--- src/rtl/hdmi_axi_line_fetch.sv ---
// Per-scanline AXI read-burst request generator in the pixel clock domain.
// Optional sticky overrun flag: define HDMI_AXI_LINE_FETCH_OVERRUN_EN.
module hdmi_axi_line_fetch #(
    parameter logic [11:0] X_SIZE    = 12'd256,
    parameter logic [11:0] Y_SIZE    = 12'd256,
    parameter logic [8:0]  BURST_LEN = 9'd64,
    parameter logic [31:0] BASE_ADDR = 32'h0000_0000
) (
    input  logic        clk_vga,
    input  logic        rst,
    input  logic        prefetch_line,
    input  logic [1:0]  pixelena_edge,
    input  logic        busy,
    output logic        kick,
    output logic [31:0] read_addr,
    output logic [8:0]  read_num
`ifdef HDMI_AXI_LINE_FETCH_OVERRUN_EN
    ,
    output logic        overrun
`endif
);

    localparam logic [1:0] IDLE      = 2'd0;
    localparam logic [1:0] KICK      = 2'd1;
    localparam logic [1:0] WAIT_BUSY = 2'd2;
    localparam logic [1:0] WAIT_DONE = 2'd3;

    localparam logic [11:0] BURSTS     = X_SIZE / {3'b000, BURST_LEN};
    localparam logic [11:0] LAST_BURST = BURSTS - 12'd1;

    // Handshake: kick is a one-cycle strobe with read_addr/read_num valid in
    // that cycle; the master acknowledges by raising busy and completes the
    // burst by dropping it. The next kick waits for busy to fall.
    logic [1:0]  state;
    logic [1:0]  state_nx;
    logic [11:0] burst_idx;
    logic [11:0] burst_nx;
    logic [11:0] fetch_line;
    logic [11:0] disp_line;
    logic        pending;
    logic        resync_pend;
    logic [31:0] addr_nx;
    logic        disp_wrap;
    logic        fetch_done;
    logic        idle_quiet;

    assign kick     = (state == KICK);
    assign read_num = BURST_LEN;

    assign disp_wrap  = (pixelena_edge == 2'b10) && (disp_line == Y_SIZE - 12'd1);
    assign fetch_done = (state == WAIT_DONE) && !busy && (burst_idx == LAST_BURST);
    // Only a truly quiet FSM may have its line counter forced immediately.
    assign idle_quiet = (state == IDLE) && !pending && !prefetch_line;

    assign addr_nx = BASE_ADDR +
        (({20'd0, fetch_line} * {20'd0, X_SIZE} +
          {20'd0, burst_nx} * {23'd0, BURST_LEN}) << 2);

    always_comb begin
        state_nx = state;
        burst_nx = burst_idx;
        case (state)
            IDLE: begin
                if (prefetch_line || pending) begin
                    state_nx = KICK;
                    burst_nx = 12'd0;
                end
            end
            KICK:      state_nx = WAIT_BUSY;
            WAIT_BUSY: if (busy) state_nx = WAIT_DONE;
            WAIT_DONE: begin
                if (!busy) begin
                    if (burst_idx != LAST_BURST) begin
                        burst_nx = burst_idx + 12'd1;
                        state_nx = KICK;
                    end else begin
                        state_nx = IDLE;
                    end
                end
            end
            default: state_nx = IDLE;
        endcase
    end

    always_ff @(posedge clk_vga or negedge rst) begin
        if (!rst) begin
            state     <= IDLE;
            burst_idx <= 12'd0;
            read_addr <= BASE_ADDR;
        end else begin
            state     <= state_nx;
            burst_idx <= burst_nx;
            if (state_nx == KICK) read_addr <= addr_nx;
        end
    end

    // A pulse in the IDLE cycle that consumes pending is itself queued.
    always_ff @(posedge clk_vga or negedge rst) begin
        if (!rst) begin
            pending <= 1'b0;
        end else if (state == IDLE) begin
            pending <= pending & prefetch_line;
        end else if (prefetch_line) begin
            pending <= 1'b1;
        end
    end

    always_ff @(posedge clk_vga or negedge rst) begin
        if (!rst) begin
            disp_line <= 12'd0;
        end else if (pixelena_edge == 2'b10) begin
            disp_line <= disp_wrap ? 12'd0 : disp_line + 12'd1;
        end
    end

    // Frame resync: a display wrap during a fetch is deferred to its end.
    always_ff @(posedge clk_vga or negedge rst) begin
        if (!rst) begin
            fetch_line  <= 12'd0;
            resync_pend <= 1'b0;
        end else if (fetch_done) begin
            resync_pend <= 1'b0;
            if (resync_pend || disp_wrap || fetch_line == Y_SIZE - 12'd1)
                fetch_line <= 12'd0;
            else
                fetch_line <= fetch_line + 12'd1;
        end else if (disp_wrap) begin
            if (idle_quiet) fetch_line <= 12'd0;
            else            resync_pend <= 1'b1;
        end
    end

`ifdef HDMI_AXI_LINE_FETCH_OVERRUN_EN
    always_ff @(posedge clk_vga or negedge rst) begin
        if (!rst) begin
            overrun <= 1'b0;
        end else if ((prefetch_line && pending && state != IDLE) ||
                     (pixelena_edge == 2'b01 && state != IDLE &&
                      fetch_line == disp_line)) begin
            overrun <= 1'b1;
        end
    end
`endif

endmodule

--- config.mk ---
export PLATFORM = ihp-sg13g2
export DESIGN_NAME = hdmi_axi_line_fetch
export DESIGN_NICKNAME = d
export VERILOG_FILES = /design/src/rtl/hdmi_axi_line_fetch.sv
export SDC_FILE = /design/constraint.sdc
export NUM_CORES = 1
export LEC_CHECK = 0
export BUFFER_PORTS_ARGS = -buffer_cell sg13g2_buf_4
export CAP_MARGIN = 10
export CORE_UTILIZATION = 55
export CTS_BUF_LIST = sg13g2_buf_2
export CTS_CLUSTER_SIZE = 4
export DETAILED_ROUTE_END_ITERATION = 12
export PLACE_DENSITY = 0.78
export SLEW_MARGIN = 20
export SYNTH_ARGS = -nofsm -noshare
export SYNTH_HDL_FRONTEND = slang
export SYNTH_SLANG_ARGS = --single-unit
--- constraint.sdc ---
create_clock -name clk_vga -period 2.6 [get_ports clk_vga]
set_input_delay 0.13 -clock clk_vga [delete_from_list [all_inputs] [get_ports clk_vga]]
set_output_delay 0.13 -clock clk_vga [all_outputs]
set_load 0.1 [all_outputs]
--- ihp-sg13g2_excerpts/config.mk ---
# Excerpt of ihp-sg13g2/config.mk
# The design's config.mk overrides what is set with ?=.
export DONT_USE_CELLS += \
sg13g2_lgcp_1 \
sg13g2_sighold \
sg13g2_slgcp_1 \
sg13g2_dfrbp_2
export IO_PLACER_V ?= Metal2
export IO_PLACER_H ?= Metal3
export CORE_MARGIN ?= 17.5
export PLACE_DENSITY ?= 0.65
export MIN_ROUTING_LAYER    ?= Metal2
export MAX_ROUTING_LAYER    ?= Metal5
--- ihp-sg13g2_excerpts/tech.lef ---
# Excerpt of ihp-sg13g2/lef/sg13g2_tech.lef
LAYER Metal1
  TYPE ROUTING ;
  DIRECTION HORIZONTAL ;
  PITCH 0.42 ;
  WIDTH 0.16 ;
END Metal1
LAYER Metal2
  TYPE ROUTING ;
  DIRECTION VERTICAL ;
  PITCH 0.48 ;
  WIDTH 0.20 ;
END Metal2
LAYER Metal3
  TYPE ROUTING ;
  DIRECTION HORIZONTAL ;
  PITCH 0.42 ;
  WIDTH 0.20 ;
END Metal3
LAYER Metal4
  TYPE ROUTING ;
  DIRECTION VERTICAL ;
  PITCH 0.48 ;
  WIDTH 0.20 ;
END Metal4
LAYER Metal5
  TYPE ROUTING ;
  DIRECTION HORIZONTAL ;
  PITCH 0.42 ;
  WIDTH 0.20 ;
END Metal5
# Excerpt of ihp-sg13g2/lef/sg13g2_stdcell.lef
SITE CoreSite
  CLASS CORE ;
  SIZE 0.48 BY 3.78 ;
END CoreSite
--- ihp-sg13g2_excerpts/setRC.tcl ---
# Excerpt of ihp-sg13g2/setRC.tcl
# kohm/um and pF/um, for estimates until the routed wires are extracted.
set_layer_rc -layer Metal2 -resistance 2.53519E-03 -capacitance 1.69121E-04
set_layer_rc -layer Metal3 -resistance 1.54329E-03 -capacitance 1.82832E-04
set_layer_rc -layer Metal4 -resistance 6.31424E-04 -capacitance 1.66454E-04
set_layer_rc -layer Metal5 -resistance 6.84051E-04 -capacitance 8.57431E-05
set_wire_rc -signal -resistance 2.07259E-03 -capacitance 1.73072E-04
set_wire_rc -clock -resistance 2.48603E-03 -capacitance 1.44812E-04
--- ihp-sg13g2_excerpts/cells.lib ---
/* Parts of the Liberty data used for synthesis and timing (excerpt, values as in the source). It
   holds, for a selection of cell families, the type with the most instances after synthesis of the
   first run. It also covers part of the worst setup path after synthesis of the first run. Delay
   tables are given for some arcs of that path. Where several tables fit an arc's edges, the slowest
   sets its delay; tables that set no delay on this path are left out. The other tables are samples,
   cut to their first index points. Other cells, attributes and tables are omitted. */
/* ihp-sg13g2/lib/sg13g2_stdcell_typ_1p20V_25C.lib */
library (sg13g2_stdcell_typ_1p20V_25C) {
  delay_model : table_lookup;
  capacitive_load_unit (1,pf);
  leakage_power_unit : "1pW";
  time_unit : "1ns";
  voltage_unit : "1V";
  input_threshold_pct_fall : 50;
  input_threshold_pct_rise : 50;
  nom_temperature : 25;
  nom_voltage : 1.2;
  output_threshold_pct_fall : 50;
  output_threshold_pct_rise : 50;
  slew_lower_threshold_pct_fall : 20;
  slew_lower_threshold_pct_rise : 20;
  slew_upper_threshold_pct_fall : 80;
  slew_upper_threshold_pct_rise : 80;
  operating_conditions (sg13g2_stdcell_typ_1p20V_25C) {
    process : 1;
    temperature : 25;
    voltage : 1.2;
  }
  power_lut_template (POWER_7x7ds1) {
    variable_1 : input_transition_time;
    variable_2 : total_output_net_capacitance;
  }
  lu_table_template (TIMING_DELAY_7x7ds1) {
    variable_1 : input_net_transition;
    variable_2 : total_output_net_capacitance;
  }
  power_lut_template (passive_POWER_7x1ds1) {
    variable_1 : input_transition_time;
  }
  cell (sg13g2_a221oi_1) {
    area : 14.5152;
    pin (Y) {
      direction : "output";
      function : "!((A1*A2)+(B1*B2)+C1)";
      timing () {
        related_pin : "A2";
        timing_sense : negative_unate;
        timing_type : combinational;
        when : "(A1 * B1 * !B2 * !C1)";
        cell_rise (TIMING_DELAY_7x7ds1) {
          index_1 ("0.0186, 0.0966, 0.174, 0.3294, 0.6408, 1.263, 2.5074");
          index_2 ("0.001, 0.0234, 0.039, 0.0648, 0.108, 0.18, 0.3");
          values ( \
            "0.118621, 0.318279, 0.455509, 0.682144, 1.06126, 1.69295, 2.74547", \
            "0.148888, 0.349803, 0.48724, 0.714417, 1.09371, 1.72585, 2.77782", \
            "0.16945, 0.373222, 0.510878, 0.738071, 1.11769, 1.74922, 2.80309", \
            "0.200227, 0.415539, 0.554807, 0.782205, 1.16219, 1.79458, 2.84683", \
            "0.241427, 0.486626, 0.633852, 0.867223, 1.24912, 1.88153, 2.93511", \
            "0.2868, 0.592015, 0.759565, 1.01333, 1.41199, 2.05194, 3.10514", \
            "0.339234, 0.742133, 0.949066, 1.24206, 1.68704, 2.36914, 3.44898" \
          );
        }
      }
    }
    pin (A1) {
      direction : "input";
      capacitance : 0.00296655;
    }
    pin (A2) {
      direction : "input";
      capacitance : 0.00300247;
    }
    pin (B1) {
      direction : "input";
      capacitance : 0.00292453;
    }
    pin (B2) {
      direction : "input";
      capacitance : 0.00302059;
    }
    pin (C1) {
      direction : "input";
      capacitance : 0.0028559;
    }
  }
  cell (sg13g2_dfrbpq_1) {
    area : 48.9888;
    cell_leakage_power : 510.516;
    pin (Q) {
      direction : "output";
      function : "IQ";
      timing () {
        related_pin : "CLK";
        timing_sense : non_unate;
        timing_type : rising_edge;
        cell_rise (TIMING_DELAY_7x7ds1) {
          index_1 ("0.0186, 0.0966, 0.174, 0.3294, 0.6408, 1.263, 2.5074");
          index_2 ("0.001, 0.0234, 0.039, 0.0648, 0.108, 0.18, 0.3");
          values ( \
            "0.156312, 0.221556, 0.264872, 0.336742, 0.456284, 0.655461, 0.98727", \
            "0.193883, 0.259702, 0.303134, 0.374646, 0.494267, 0.693571, 1.02603", \
            "0.219552, 0.28525, 0.328671, 0.400172, 0.519756, 0.718981, 1.05283", \
            "0.258003, 0.323679, 0.367198, 0.438686, 0.558207, 0.75734, 1.0894", \
            "0.313349, 0.378983, 0.422406, 0.494019, 0.613563, 0.812697, 1.14462", \
            "0.389671, 0.455303, 0.498808, 0.570266, 0.689911, 0.889149, 1.22102", \
            "0.492522, 0.55849, 0.601935, 0.673454, 0.793027, 0.992345, 1.32417" \
          );
        }
      }
    }
    pin (CLK) {
      direction : "input";
      capacitance : 0.00276968;
      internal_power () {
        rise_power (passive_POWER_7x1ds1) {
          index_1 ("0.0186, 0.0966, 0.174");
          values ( \
            "0.0110468, 0.0106605, 0.0106869" \
          );
        }
      }
    }
    pin (D) {
      direction : "input";
      capacitance : 0.00141962;
    }
    pin (RESET_B) {
      direction : "input";
      capacitance : 0.00508666;
    }
    ff (IQ,IQN) {
      clear : "RESET_B'";
      clocked_on : "CLK";
      next_state : "D";
    }
  }
  cell (sg13g2_nand2_1) {
    area : 7.2576;
    cell_leakage_power : 81.2456;
    pin (Y) {
      direction : "output";
      function : "!(A*B)";
    }
    pin (A) {
      direction : "input";
      capacitance : 0.00288593;
    }
    pin (B) {
      direction : "input";
      capacitance : 0.00297812;
    }
  }
  cell (sg13g2_o21ai_1) {
    area : 9.072;
    cell_leakage_power : 126.64;
    pin (Y) {
      direction : "output";
      function : "!((A1+A2)*B1)";
      internal_power () {
        related_pin : "B1";
        rise_power (POWER_7x7ds1) {
          index_1 ("0.0186, 0.0966");
          index_2 ("0.001, 0.0234");
          values ( \
            "0.00172614, 0.00224959", \
            "0.00156982, 0.00200902" \
          );
        }
      }
    }
    pin (A1) {
      direction : "input";
      capacitance : 0.00337155;
    }
    pin (A2) {
      direction : "input";
      capacitance : 0.0033406;
    }
    pin (B1) {
      direction : "input";
      capacitance : 0.00320963;
    }
  }
  cell (sg13g2_or2_1) {
    area : 9.072;
    pin (X) {
      direction : "output";
      function : "(A+B)";
      timing () {
        related_pin : "B";
        timing_sense : positive_unate;
        timing_type : combinational;
        cell_fall (TIMING_DELAY_7x7ds1) {
          index_1 ("0.0186, 0.0966, 0.174, 0.3294, 0.6408, 1.263, 2.5074");
          index_2 ("0.001, 0.0234, 0.039, 0.0648, 0.108, 0.18, 0.3");
          values ( \
            "0.0860163, 0.150795, 0.186651, 0.244755, 0.340859, 0.500857, 0.767174", \
            "0.117977, 0.183621, 0.219802, 0.277703, 0.373874, 0.533891, 0.800031", \
            "0.140645, 0.207804, 0.244218, 0.302437, 0.398807, 0.558768, 0.825166", \
            "0.173712, 0.24389, 0.280525, 0.338969, 0.435678, 0.595908, 0.862273", \
            "0.219241, 0.296161, 0.333912, 0.39195, 0.488291, 0.648049, 0.914875", \
            "0.278542, 0.368128, 0.406942, 0.465618, 0.561354, 0.720658, 0.987016", \
            "0.355177, 0.464747, 0.507278, 0.568846, 0.667107, 0.827075, 1.09223" \
          );
        }
      }
    }
    pin (A) {
      direction : "input";
      capacitance : 0.00246875;
    }
    pin (B) {
      direction : "input";
      capacitance : 0.00229712;
    }
  }
}
# The excerpt's cells in the synthesized netlist of the first run

Cells by type:

| cell             | count | area of all instances (sq um) |
|---|---|---|
| dfrbpq_1         | 55    | 2694.4 |
| o21ai_1          | 55    | 499.0 |
| nand2_1          | 40    | 290.3 |
| a221oi_1         | 11    | 159.7 |
| or2_1            | 5     | 45.4 |
| other types (27) | 248   | 2425.7 |
| all cells        | 414   | 6114.4 |

# Worst setup path after synthesis of the first run, arc by arc

No wires, ideal clock.

Path type: reg-to-reg
Clock arrival at the launching flip-flop: 0.0000 ns

Arcs:

| cell     | pins   | edge in and out | slew at the input (ns) | fanout | output load (pF) | arc delay (ns) |
|---|---|---|---|---|---|---|
| dfrbpq_1 | CLK->Q | rise->rise      | 0.0000                 | 7      | 0.0219           | 0.2080 |
| nand4_1  | C->Y   | rise->fall      | 0.0973                 | 1      | 0.0036           | 0.1257 |
| buf_4    | A->X   | fall->fall      | 0.0856                 | 9      | 0.0248           | 0.1113 |
| or2_1    | B->X   | fall->fall      | 0.0356                 | 4      | 0.0143           | 0.1317 |
| mux2_1   | S->X   | fall->fall      | 0.0608                 | 1      | 0.0030           | 0.1305 |
| a221oi_1 | A2->Y  | fall->rise      | 0.0358                 | 5      | 0.0150           | 0.2507 |
| a221oi_1 | A2->Y  | rise->fall      | 0.2545                 | 1      | 0.0058           | 0.1574 |
| nor4_2   | A->Y   | fall->rise      | 0.1140                 | 3      | 0.0089           | 0.1882 |
| a22oi_1  | A1->Y  | rise->fall      | 0.1446                 | 2      | 0.0066           | 0.1176 |
| o21ai_1  | A1->Y  | fall->rise      | 0.0842                 | 2      | 0.0081           | 0.1414 |
| xnor2_1  | B->Y   | rise->rise      | 0.1199                 | 1      | 0.0028           | 0.1123 |
| mux2_1   | A0->X  | rise->rise      | 0.0704                 | 1      | 0.0014           | 0.1022 |

Arrival time: 1.7771 ns
Data required time: 2.4762 ns
Path slack: 0.6991 ns

==> results.py, run 1 <==
metrics = {
    "grt": {
        "grt_max_degree": 9,
        "grt_usage": 0.07728,
        "grt_first_pass_wirelength_mm": 17.73,
        "grt-ovfl-total": 0,
        "first_global_vias": 2860,
        "antenna_found_initial": 0,
    },
    "floorplan": {
        "core-area_um2": 10730,
        "die_h_um": 140.4,
        "nWellTaps": 0,
        "num_rows": 27,
        "die-area_um2": 19720,
        "fp.dieW_um": 140.4,
        "boundaryPins": 48,
        "start_util": 0.5699,
    },
    "power": {
        "p_leak_nw": 286.6,
        "vdd_drop_max_mv": 6.594,
        "total_power_mw": 2.327,
        "power.density_nw_per_um2": 355.8,
    },
    "drt": {
        "drtIter0Drc": 275,
        "num_vias": 2988,
        "drc_errors": 0,
        "drtAntennaViolNets": 0,
        "first_pass_iters": 5,
        "finalWirelength_mm": 10.78,
        "wire_per_inst_um": 23.79,
        "vias_per_cell": 6.596,
    },
    "layout": {
        "multiInputGateArea_um2": 2941,
        "regArea_um2": 2694,
        "areaGrowthSynthToFinish_pct": 6.944,
        "diodes": 0,
        "nFillCells": 596,
        "final_nets": 460,
        "drive_gt1_frac": 0.07506,
    },
    "job": {
        "cap_violations": 0,
    },
    "sta": {
        "tightest_slew_ns": 0.3990,
        "tns_ns": 0,
        "hold_slack_ns": 0.05606,
        "fin_skew_ns": 0.01169,
        "fmax_ghz": 0.4550,
        "finalCritPeriodShare": 0.8453,
        "drv_slew": 0,
        "drv_fanout": 0,
        "fin_ws_ns": 0.4022,
        "setup_violations": 0,
        "grt_setup_unrepaired": "no",
        "finalHoldViolCount": 0,
        "fin_crit_ns": 2.198,
        "relSlewSlack": 0.8409,
    },
    "yosys": {
        "syn_area_um2": 6115,
        "syn_avg_cell_area_um2": 14.77,
        "yosysTopAreaCell": "dfrbpq_1",
        "yosysWarnings": 1,
        "synthTopCellsByArea": "dfrbpq_1, o21ai_1, xnor2_1",
        "syn_inst": 414,
        "synth-seq-cells": 55,
        "ys_seq_area_frac": 0.4407,
        "synth_top_area_frac": 0.4407,
        "synthDistinctLibCells": 32,
    },
    "setup_path": {
        "cp.arrival_ns": 2.35,
        "reg2reg_depth": 11,
        "timing_worst_setup_path_type": "reg2reg",
        "critPathMaxFanout": 7,
        "reg2reg_from": "state[1]$_DFF_PN0_",
        "cp_data_required_time_ns": 2.76,
        "cp-start-kind": "register",
        "crit_start": "state[1]$_DFF_PN0_",
        "critPathCapture": "read_addr[21]$_DFFE_PN0P_",
        "rrSetupSlack_ns": 0.40,
        "rr_endpoint": "read_addr[21]$_DFFE_PN0P_",
        "crit_path_end_kind": "register",
    },
    "worst_hold_path": {
        "min_from": "prefetch_line",
        "hold_path_class": "in2reg",
        "min_path_cells": 3,
    },
    "clocking": {
        "clk_pin_slew_ns": 0.08,
        "cts_sinks": 55,
        "htreeDepth": 3,
        "clk_latency_ns": 0.27,
        "tritoncts": "built",
        "cts_root_buf": "buf_2",
        "cts_buffer_depth": 2,
        "postCtsHoldBufs": 0,
        "cts_buffers": 9,
    },
    "placed_design": {
        "routabilityCongestion": 0.4901,
        "hpwl_mm": 8.590,
        "dp_slack_ns": 0.2547,
        "io_buffers": 21,
    },
    "status": {
        "outcome": "completed",
    },
}
-- synth_stat cells (all sizes together) --
cell    count
dfrbpq     55
o21ai      55
nand2      40
buf        39
nor2       33
inv        27
a21oi      24
xnor2      24
nor3       14
nand3      13
a221oi     11
mux2       11
and2       10
nor4       10
nand2b      8
xor2        8
a21o        5
nor2b       5
or2         5
a22oi       3
nand3b      3
nand4       3
and4        2
or3         2
and3        1
or4         1
tiehi       1
tielo       1
-- sequential cells by signal, summed over array words and instances (netlist names) --
signal / flops
burst_idx: 12
disp_line: 12
fetch_line: 12
pending: 1
read_addr: 15
resync_pend: 1
state: 2
-- layer usage --
metal / part of all wire / wire (um) / GRT usage
Metal2: 0.50 / 5387 / 0.2033
Metal3: 0.44 / 4716 / 0.1162
Metal4: 0.061 / 661 / 0
Metal5: 0.00093 / 10 / 0
-- cell families after synthesis --
group | synth area share
AND/OR/NAND/NOR | 0.2134
AO/OA/AOI/OAI | 0.1590
buffers and inverters | 0.07597
flip-flops | 0.4407
XOR/XNOR | 0.07597
multiplexers | 0.03264
other | 0.002374
-- layout by cell type, fill, tap and decap left out, types with 14 or more instances in the layout --
cell type	synthesis	layout
xnor2_1	24	24
a21oi_1	24	24
buf_1	32	21
tielo	1	25
inv_1	27	28
nor3_1	14	14
buf_4	4	22
dfrbpq_1	55	55
nand2_1	40	40
o21ai_1	55	55
nor2_1	32	32
-- power breakdown --
group	total [mW]	switching, mW	internal, mW
Clock	0.236	0.165	0.0702
Combinational	0.646	0.455	0.191
Sequential	1.44	0.102	1.34
Total	2.33	0.723	1.60
-- layout make-up --
type / instances / share of cell area
timing repair buffer: 44 / 0.07353
clock inverter: 1 / 0.0008324
inverter: 27 / 0.02247
sequential: 55 / 0.4120
tie: 26 / 0.02886
clock buffer: 9 / 0.01249
multi-input combinational: 291 / 0.4498
-- worst max-delay path: stages (launching register included) --
cell and delay [ns]:
dfrbpq_1 0.27, nand3b_1 0.11, buf_4 0.11, nor3_1 0.16
mux2_1 0.23, o21ai_1 0.26, a221oi_1 0.18, nor4_2 0.23
a22oi_1 0.15, o21ai_1 0.16, xnor2_1 0.12, mux2_1 0.11
-- what timing repair did --
| action | in CTS | in global routing |
|---|---|---|
| gates resized for setup | 0 | 0 |
| setup endpoints to repair | 0 | 1 |
| setup buffers | 0 | 3 |
-- worst min-delay path by stage --
| stage | to |
|---|---|
| floorplan | burst_idx[0]$_DFF_PN0_ |
| global placement | disp_line[4]$_DFFE_PN0P_ |
| detailed placement | disp_line[11]$_DFFE_PN0P_ |
| CTS | pending$_DFFE_PN0P_ |
| global route | pending$_DFFE_PN0P_ |
| finish | pending$_DFFE_PN0P_ |
-- stage by stage --
step | utilization | std cells | area (um2)
finish | 0.6095 | 453 | 6539
global route | 0.6095 | 453 | 6539
CTS | 0.6068 | 450 | 6510
detailed placement | 0.5987 | 440 | 6423
global placement | 0.5987 | 440 | 6423
floorplan | - | 438 | 6289
Power figures use the tool's default switching activity.
==> run 2, diff against run 1 <==
- clock period: 2.6 -> 2.25 ns (I/O delays scaled with it)
==> results.py, run 2 (synthesis gave the netlist of run 1 again) <==
metrics = {
    "status": {
        "outcome": "completed",
    },
    "sta": {
        "drv_fanout": 0,
        "finalCritPeriodShare": 0.9633,
        "hold_slack_ns": 0.03381,
        "setup_violations": 0,
        "finalHoldViolCount": 0,
        "fmax_ghz": 0.4614,
        "relSlewSlack": 0.8549,
        "drv_slew": 0,
        "tightest_slew_ns": 0.3638,
        "fin_skew_ns": 0.01106,
        "fin_crit_ns": 2.167,
    },
    "power": {
        "seqPwrFrac": 0.615,
        "intPower_mw": 1.866,
        "p_leak_nw": 283.2,
        "total_power_mw": 2.696,
        "p_sw_frac": 0.3079,
        "clkPwrFrac": 0.102,
        "vdd_drop_max_mv": 4.106,
        "power.switching_mw": 0.8300,
        "power.density_nw_per_um2": 403.2,
        "pwr-share-comb": 0.282,
    },
    "setup_path": {
        "cp.arrival_ns": 2.34,
        "cp-start-kind": "register",
        "rrSetupSlack_ns": 0.08,
        "crit_path_end_kind": "register",
        "critPathMaxFanout": 7,
        "cp_data_required_time_ns": 2.42,
        "reg2reg_depth": 13,
        "timing_worst_setup_path_type": "reg2reg",
    },
    "layout": {
        "final_cell_mix": "o21ai_1, dfrbpq_1, nand2_1",
        "final_nets": 473,
        "max_flop_register": "read_addr",
        "areaGrowthSynthToFinish_pct": 9.347,
        "nFillCells": 561,
        "largest_reg_flops": 15,
        "final_cells": 466,
        "drive_gt1_frac": 0.09442,
        "diodes": 0,
        "stdcell_area_um2": 6686,
        "layout_commonest_cell": "o21ai_1",
    },
    "job": {
        "cap_violations": 0,
    },
    "drt": {
        "finalWirelength_mm": 10.98,
        "vias_per_cell": 6.335,
        "wl_metal2_mm": 5.570,
        "metal3_length_mm": 4.821,
        "first_pass_iters": 4,
        "drtAntennaViolNets": 0,
        "drc_errors": 0,
        "wire_per_inst_um": 23.56,
        "metal4WireLength_um": 586,
        "drtIter0Drc": 299,
        "num_vias": 2952,
    },
    "floorplan": {
        "nWellTaps": 0,
        "die_h_um": 140.4,
        "die-area_um2": 19720,
        "fp.dieW_um": 140.4,
        "core-area_um2": 10730,
        "num_rows": 27,
        "start_util": 0.5699,
        "boundaryPins": 48,
    },
    "placed_design": {
        "hpwl_mm": 8.618,
        "routabilityCongestion": 0.4915,
        "io_buffers": 21,
        "post-place-cells": 446,
        "dpl-instance-area_um2": 6465,
    },
    "clocking": {
        "htreeDepth": 3,
        "tritoncts": "built",
        "cts_root_buf": "buf_2",
        "cts_buffer_depth": 2,
        "clk_latency_ns": 0.27,
        "cts_buffers": 9,
        "cts_sinks": 55,
        "clk_pin_slew_ns": 0.08,
    },
    "grt": {
        "antenna_found_initial": 0,
        "grt_usage": 0.07733,
        "grt_max_degree": 9,
        "grt_first_pass_wirelength_mm": 17.73,
        "first_global_vias": 2852,
        "grt-ovfl-total": 0,
    },
    "worst_hold_path": {
        "min_path_cells": 3,
        "hold_path_class": "in2reg",
    },
}
run 2: worst paths after layout:
path | from | endpoint
worst min register to register | disp_line[4]$_DFFE_PN0P_ | disp_line[4]$_DFFE_PN0P_
min in group asynchronous | rst | burst_idx[6]$_DFF_PN0_
worst min-delay path | pixelena_edge[1] | disp_line[1]$_DFFE_PN0P_
worst max register to register | state[1]$_DFF_PN0_ | read_addr[22]$_DFFE_PN0P_
worst max-delay path | state[1]$_DFF_PN0_ | read_addr[22]$_DFFE_PN0P_
max in group asynchronous | rst | burst_idx[9]$_DFF_PN0_
run 2: what timing repair did:
item	4_1_cts	5_1_grt
endpoints found under the setup margin	0	7
setup buffers	0	9
resized for setup	0	10
hold buffers	0	1
hold endpoints to repair	0	1
run 2: per-layer routing:
| layer | track usage | vias up | share of wire |
|---|---|---|---|
| Metal1 | - | 1512 | - |
| Metal2 | 0.2045 | 1324 | 0.51 |
| Metal3 | 0.1149 | 116 | 0.44 |
| Metal4 | 0.0007077 | 0 | 0.053 |
| Metal5 | 0 | - | 0 |
run 2: through the flow:
step | util | setup slack (ns) | setup TNS (ns)
floorplan | - | 0.3491 | 0
CTS | 0.6107 | 0.01786 | 0
global placement | 0.6026 | 0.2107 | 0
detailed placement | 0.6026 | 0.06942 | 0
global route | 0.6232 | -0.07146 | -0.2312
finish | 0.6232 | 0.08251 | 0
run 2: worst max-delay path, stage by stage (launching register included):
cell      delay (ns)
dfrbpq_2        0.24
nand3b_1        0.19
buf_1           0.13
nor3_2          0.14
mux2_1          0.22
o21ai_1         0.11
buf_2           0.13
a221oi_1        0.10
nor4_2          0.23
a22oi_1         0.15
o21ai_1         0.16
buf_1           0.11
nor3_1          0.04
a21o_1          0.11
run 2: final cells by class:
type / count / area (um2) / share of cell area
clock buffer: 9 / 81.65 / 0.01221
clock inverter: 1 / 5.443 / 0.0008141
inverter: 27 / 147.0 / 0.02198
multi-input combinational: 291 / 2967 / 0.4437
sequential: 55 / 2700 / 0.4038
tie: 26 / 188.7 / 0.02822
timing repair buffer: 57 / 596.9 / 0.08928
run 2: power groups by stage:
stage,sequential [mW],combinational (mW),clock [mW]
after floorplan,1.79,0.444,0
after global placement,1.68,0.726,0
after detailed placement,1.69,0.736,0
after CTS,1.65,0.738,0.288
after global routing,1.67,0.828,0.333
final,1.66,0.761,0.276
==> run 3, diff against run 2 <==
- CELL_PAD_IN_SITES_DETAIL_PLACEMENT: not set -> 1
- CELL_PAD_IN_SITES_GLOBAL_PLACEMENT: not set -> 1
- CORE_UTILIZATION: 55 -> 47
- PLACE_DENSITY: 0.78 -> not set
- PLACE_DENSITY_LB_ADDON: not set -> 0.1
==> results.py, run 3 (synthesis gave the netlist of run 1 again) <==
metrics = {
    "power": {
        "vdd_drop_max_mv": 5.087,
        "intPower_mw": 1.870,
        "p_leak_nw": 344.5,
        "power.density_nw_per_um2": 405.9,
        "power.switching_mw": 0.8644,
        "seqPwrFrac": 0.608,
        "clkPwrFrac": 0.104,
        "pwr-share-comb": 0.288,
        "p_sw_frac": 0.3160,
        "total_power_mw": 2.735,
    },
    "layout": {
        "final_core_util": 0.5404,
        "diodes": 0,
        "final_cells": 468,
        "max_flop_register": "read_addr",
        "final_nets": 475,
        "final_cell_mix": "o21ai_1, dfrbpq_1, nand2_1",
        "areaGrowthSynthToFinish_pct": 10.21,
        "layout_commonest_cell": "o21ai_1",
        "largest_reg_flops": 15,
        "stdcell_area_um2": 6739,
        "nFillCells": 862,
        "drive_gt1_frac": 0.1154,
    },
    "setup_path": {
        "critPathMaxStageDelay_ns": 0.30,
        "cp-start-kind": "register",
        "cp_data_required_time_ns": 2.40,
        "crit_start": "burst_idx[4]$_DFF_PN0_",
        "worst-path-buf-inv": 0,
        "crit_path_top_delay_cell": "nand4_1",
        "worst_path_most_repeated_cell": "xnor2_1",
        "crit_path_end_kind": "register",
        "path_cells": "nand4_1 > or4_1 > mux2_2 > xnor2_1 > nor3_2 > a221oi_1 > a22oi_1 > o21ai_1 > xnor2_1 > mux2_1",
        "cp.arrival_ns": 2.31,
        "critPathMaxFanout": 8,
        "timing_worst_setup_path_type": "reg2reg",
        "reg2reg_from": "burst_idx[4]$_DFF_PN0_",
        "worst_path_dominant_cell_family": "simple AND/OR/NAND/NOR gates",
    },
    "placed_design": {
        "hpwl_mm": 9.661,
        "io_buffers": 21,
        "routabilityCongestion": 0.4976,
        "post-place-cells": 448,
        "dpl-instance-area_um2": 6479,
    },
    "floorplan": {
        "fp.dieW_um": 149.1,
        "start_util": 0.4903,
        "num_rows": 29,
        "boundaryPins": 48,
        "nWellTaps": 0,
        "core-area_um2": 12470,
        "die-area_um2": 22220,
        "die_h_um": 149.1,
    },
    "sta": {
        "fin_skew_ns": 0.009238,
        "drv_slew": 0,
        "fmax_ghz": 0.4646,
        "tns_ns": 0,
        "fin_crit_ns": 2.152,
        "tightest_slew_ns": 0.3973,
        "drv_fanout": 0,
        "setup_violations": 0,
        "finalCritPeriodShare": 0.9566,
        "relSlewSlack": 0.8416,
        "finalHoldViolCount": 0,
    },
    "clocking": {
        "htreeDepth": 3,
        "cts_buffers": 9,
        "clk_pin_slew_ns": 0.09,
        "cts_root_buf": "buf_2",
        "cts_sinks": 55,
        "tritoncts": "built",
        "clk_latency_ns": 0.27,
        "cts_buffer_depth": 2,
    },
    "status": {
        "outcome": "completed",
    },
    "grt": {
        "first_global_vias": 3006,
        "grt-ovfl-total": 0,
        "grt_usage": 0.07699,
        "grt_first_pass_wirelength_mm": 19.63,
        "grt_max_degree": 9,
        "antenna_found_initial": 0,
    },
    "job": {
        "cap_violations": 0,
    },
    "drt": {
        "first_pass_iters": 4,
        "drtAntennaViolNets": 0,
        "finalWirelength_mm": 12.30,
        "drtIter0Drc": 255,
        "vias_per_cell": 6.190,
        "num_vias": 2897,
        "drc_errors": 0,
        "wire_per_inst_um": 26.29,
    },
    "worst_hold_path": {
        "hold_path_class": "in2async",
    },
}
-- run 3: cell types whose count changed in the layout (fill, tap and decap cells not counted) --
cell and change:
nor2_2 +1, dfrbpq_1 -2, nor3_1 -1, nor4_1 -2
mux2_2 +4, buf_2 +1, dfrbpq_2 +2, mux2_1 -4
nor4_2 +2, nor3_2 +1, buf_4 -1, buf_1 +2
nor2_1 -1
-- run 3: area by class of cell --
cell class / count / area, um2 / share of cell area
multi-input cells: 291 / 3006 / 0.4462
repair buffers: 59 / 606.0 / 0.08993
clock inverters: 1 / 5.443 / 0.0008078
inverters: 27 / 147.0 / 0.02181
tie cells: 26 / 188.7 / 0.02800
flip-flops and latches: 55 / 2703 / 0.4012
clock buffers: 9 / 81.65 / 0.01212
-- run 3: metal layers --
| metal | routed length [um] | up-vias | GRT usage |
|---|---|---|---|
| Metal5 | 0 | - | 0 |
| Metal4 | 265 | 0 | 0 |
| Metal3 | 5197 | 55 | 0.1158 |
| Metal2 | 6839 | 1325 | 0.2018 |
| Metal1 | - | 1517 | - |
-- run 3: through the flow --
step           setup slack, ns   hold WS, ns
2_1_floorplan           0.3491        0.2095
3_3_place_gp            0.1478        0.2717
3_5_place_dp          -0.02362        0.2774
4_1_cts                0.01070      0.005495
5_1_grt              -0.005807  0.0000008049
6_report               0.09773       0.03765
-- run 3: timing repair --
| item | 4_1_cts | 5_1_grt |
|---|---|---|
| hold buffers | 0 | 1 |
| setup buffers | 4 | 5 |
| endpoints found under the hold margin | 0 | 1 |
| setup endpoints to repair | 3 | 6 |
| pin swaps | 3 | 7 |
| resized for setup | 0 | 18 |
| gates cloned | 0 | 0 |
-- run 3: final timing paths --
check                      slack [ns]  depth (start not counted)                        end
max                               0.1                         10  read_addr[21]$_DFFE_PN0P_
min                              0.04                          1     burst_idx[8]$_DFF_PN0_
max reg2reg                       0.1                         10  read_addr[21]$_DFFE_PN0P_
min reg2reg                      0.29                          1   disp_line[3]$_DFFE_PN0P_
max in group asynchronous        1.51                          4  read_addr[18]$_DFFE_PN0P_
min in group clk_vga             0.04                          3   disp_line[1]$_DFFE_PN0P_
-- run 3: power groups by stage --
stage          registers, mW  clock network, mW  logic [mW]
2_1_floorplan           1.79                  0       0.444
3_3_place_gp            1.68                  0       0.756
3_5_place_dp            1.69                  0       0.769
4_1_cts                 1.66              0.298       0.779
5_1_grt                 1.68              0.335       0.854
6_report                1.66              0.284       0.788
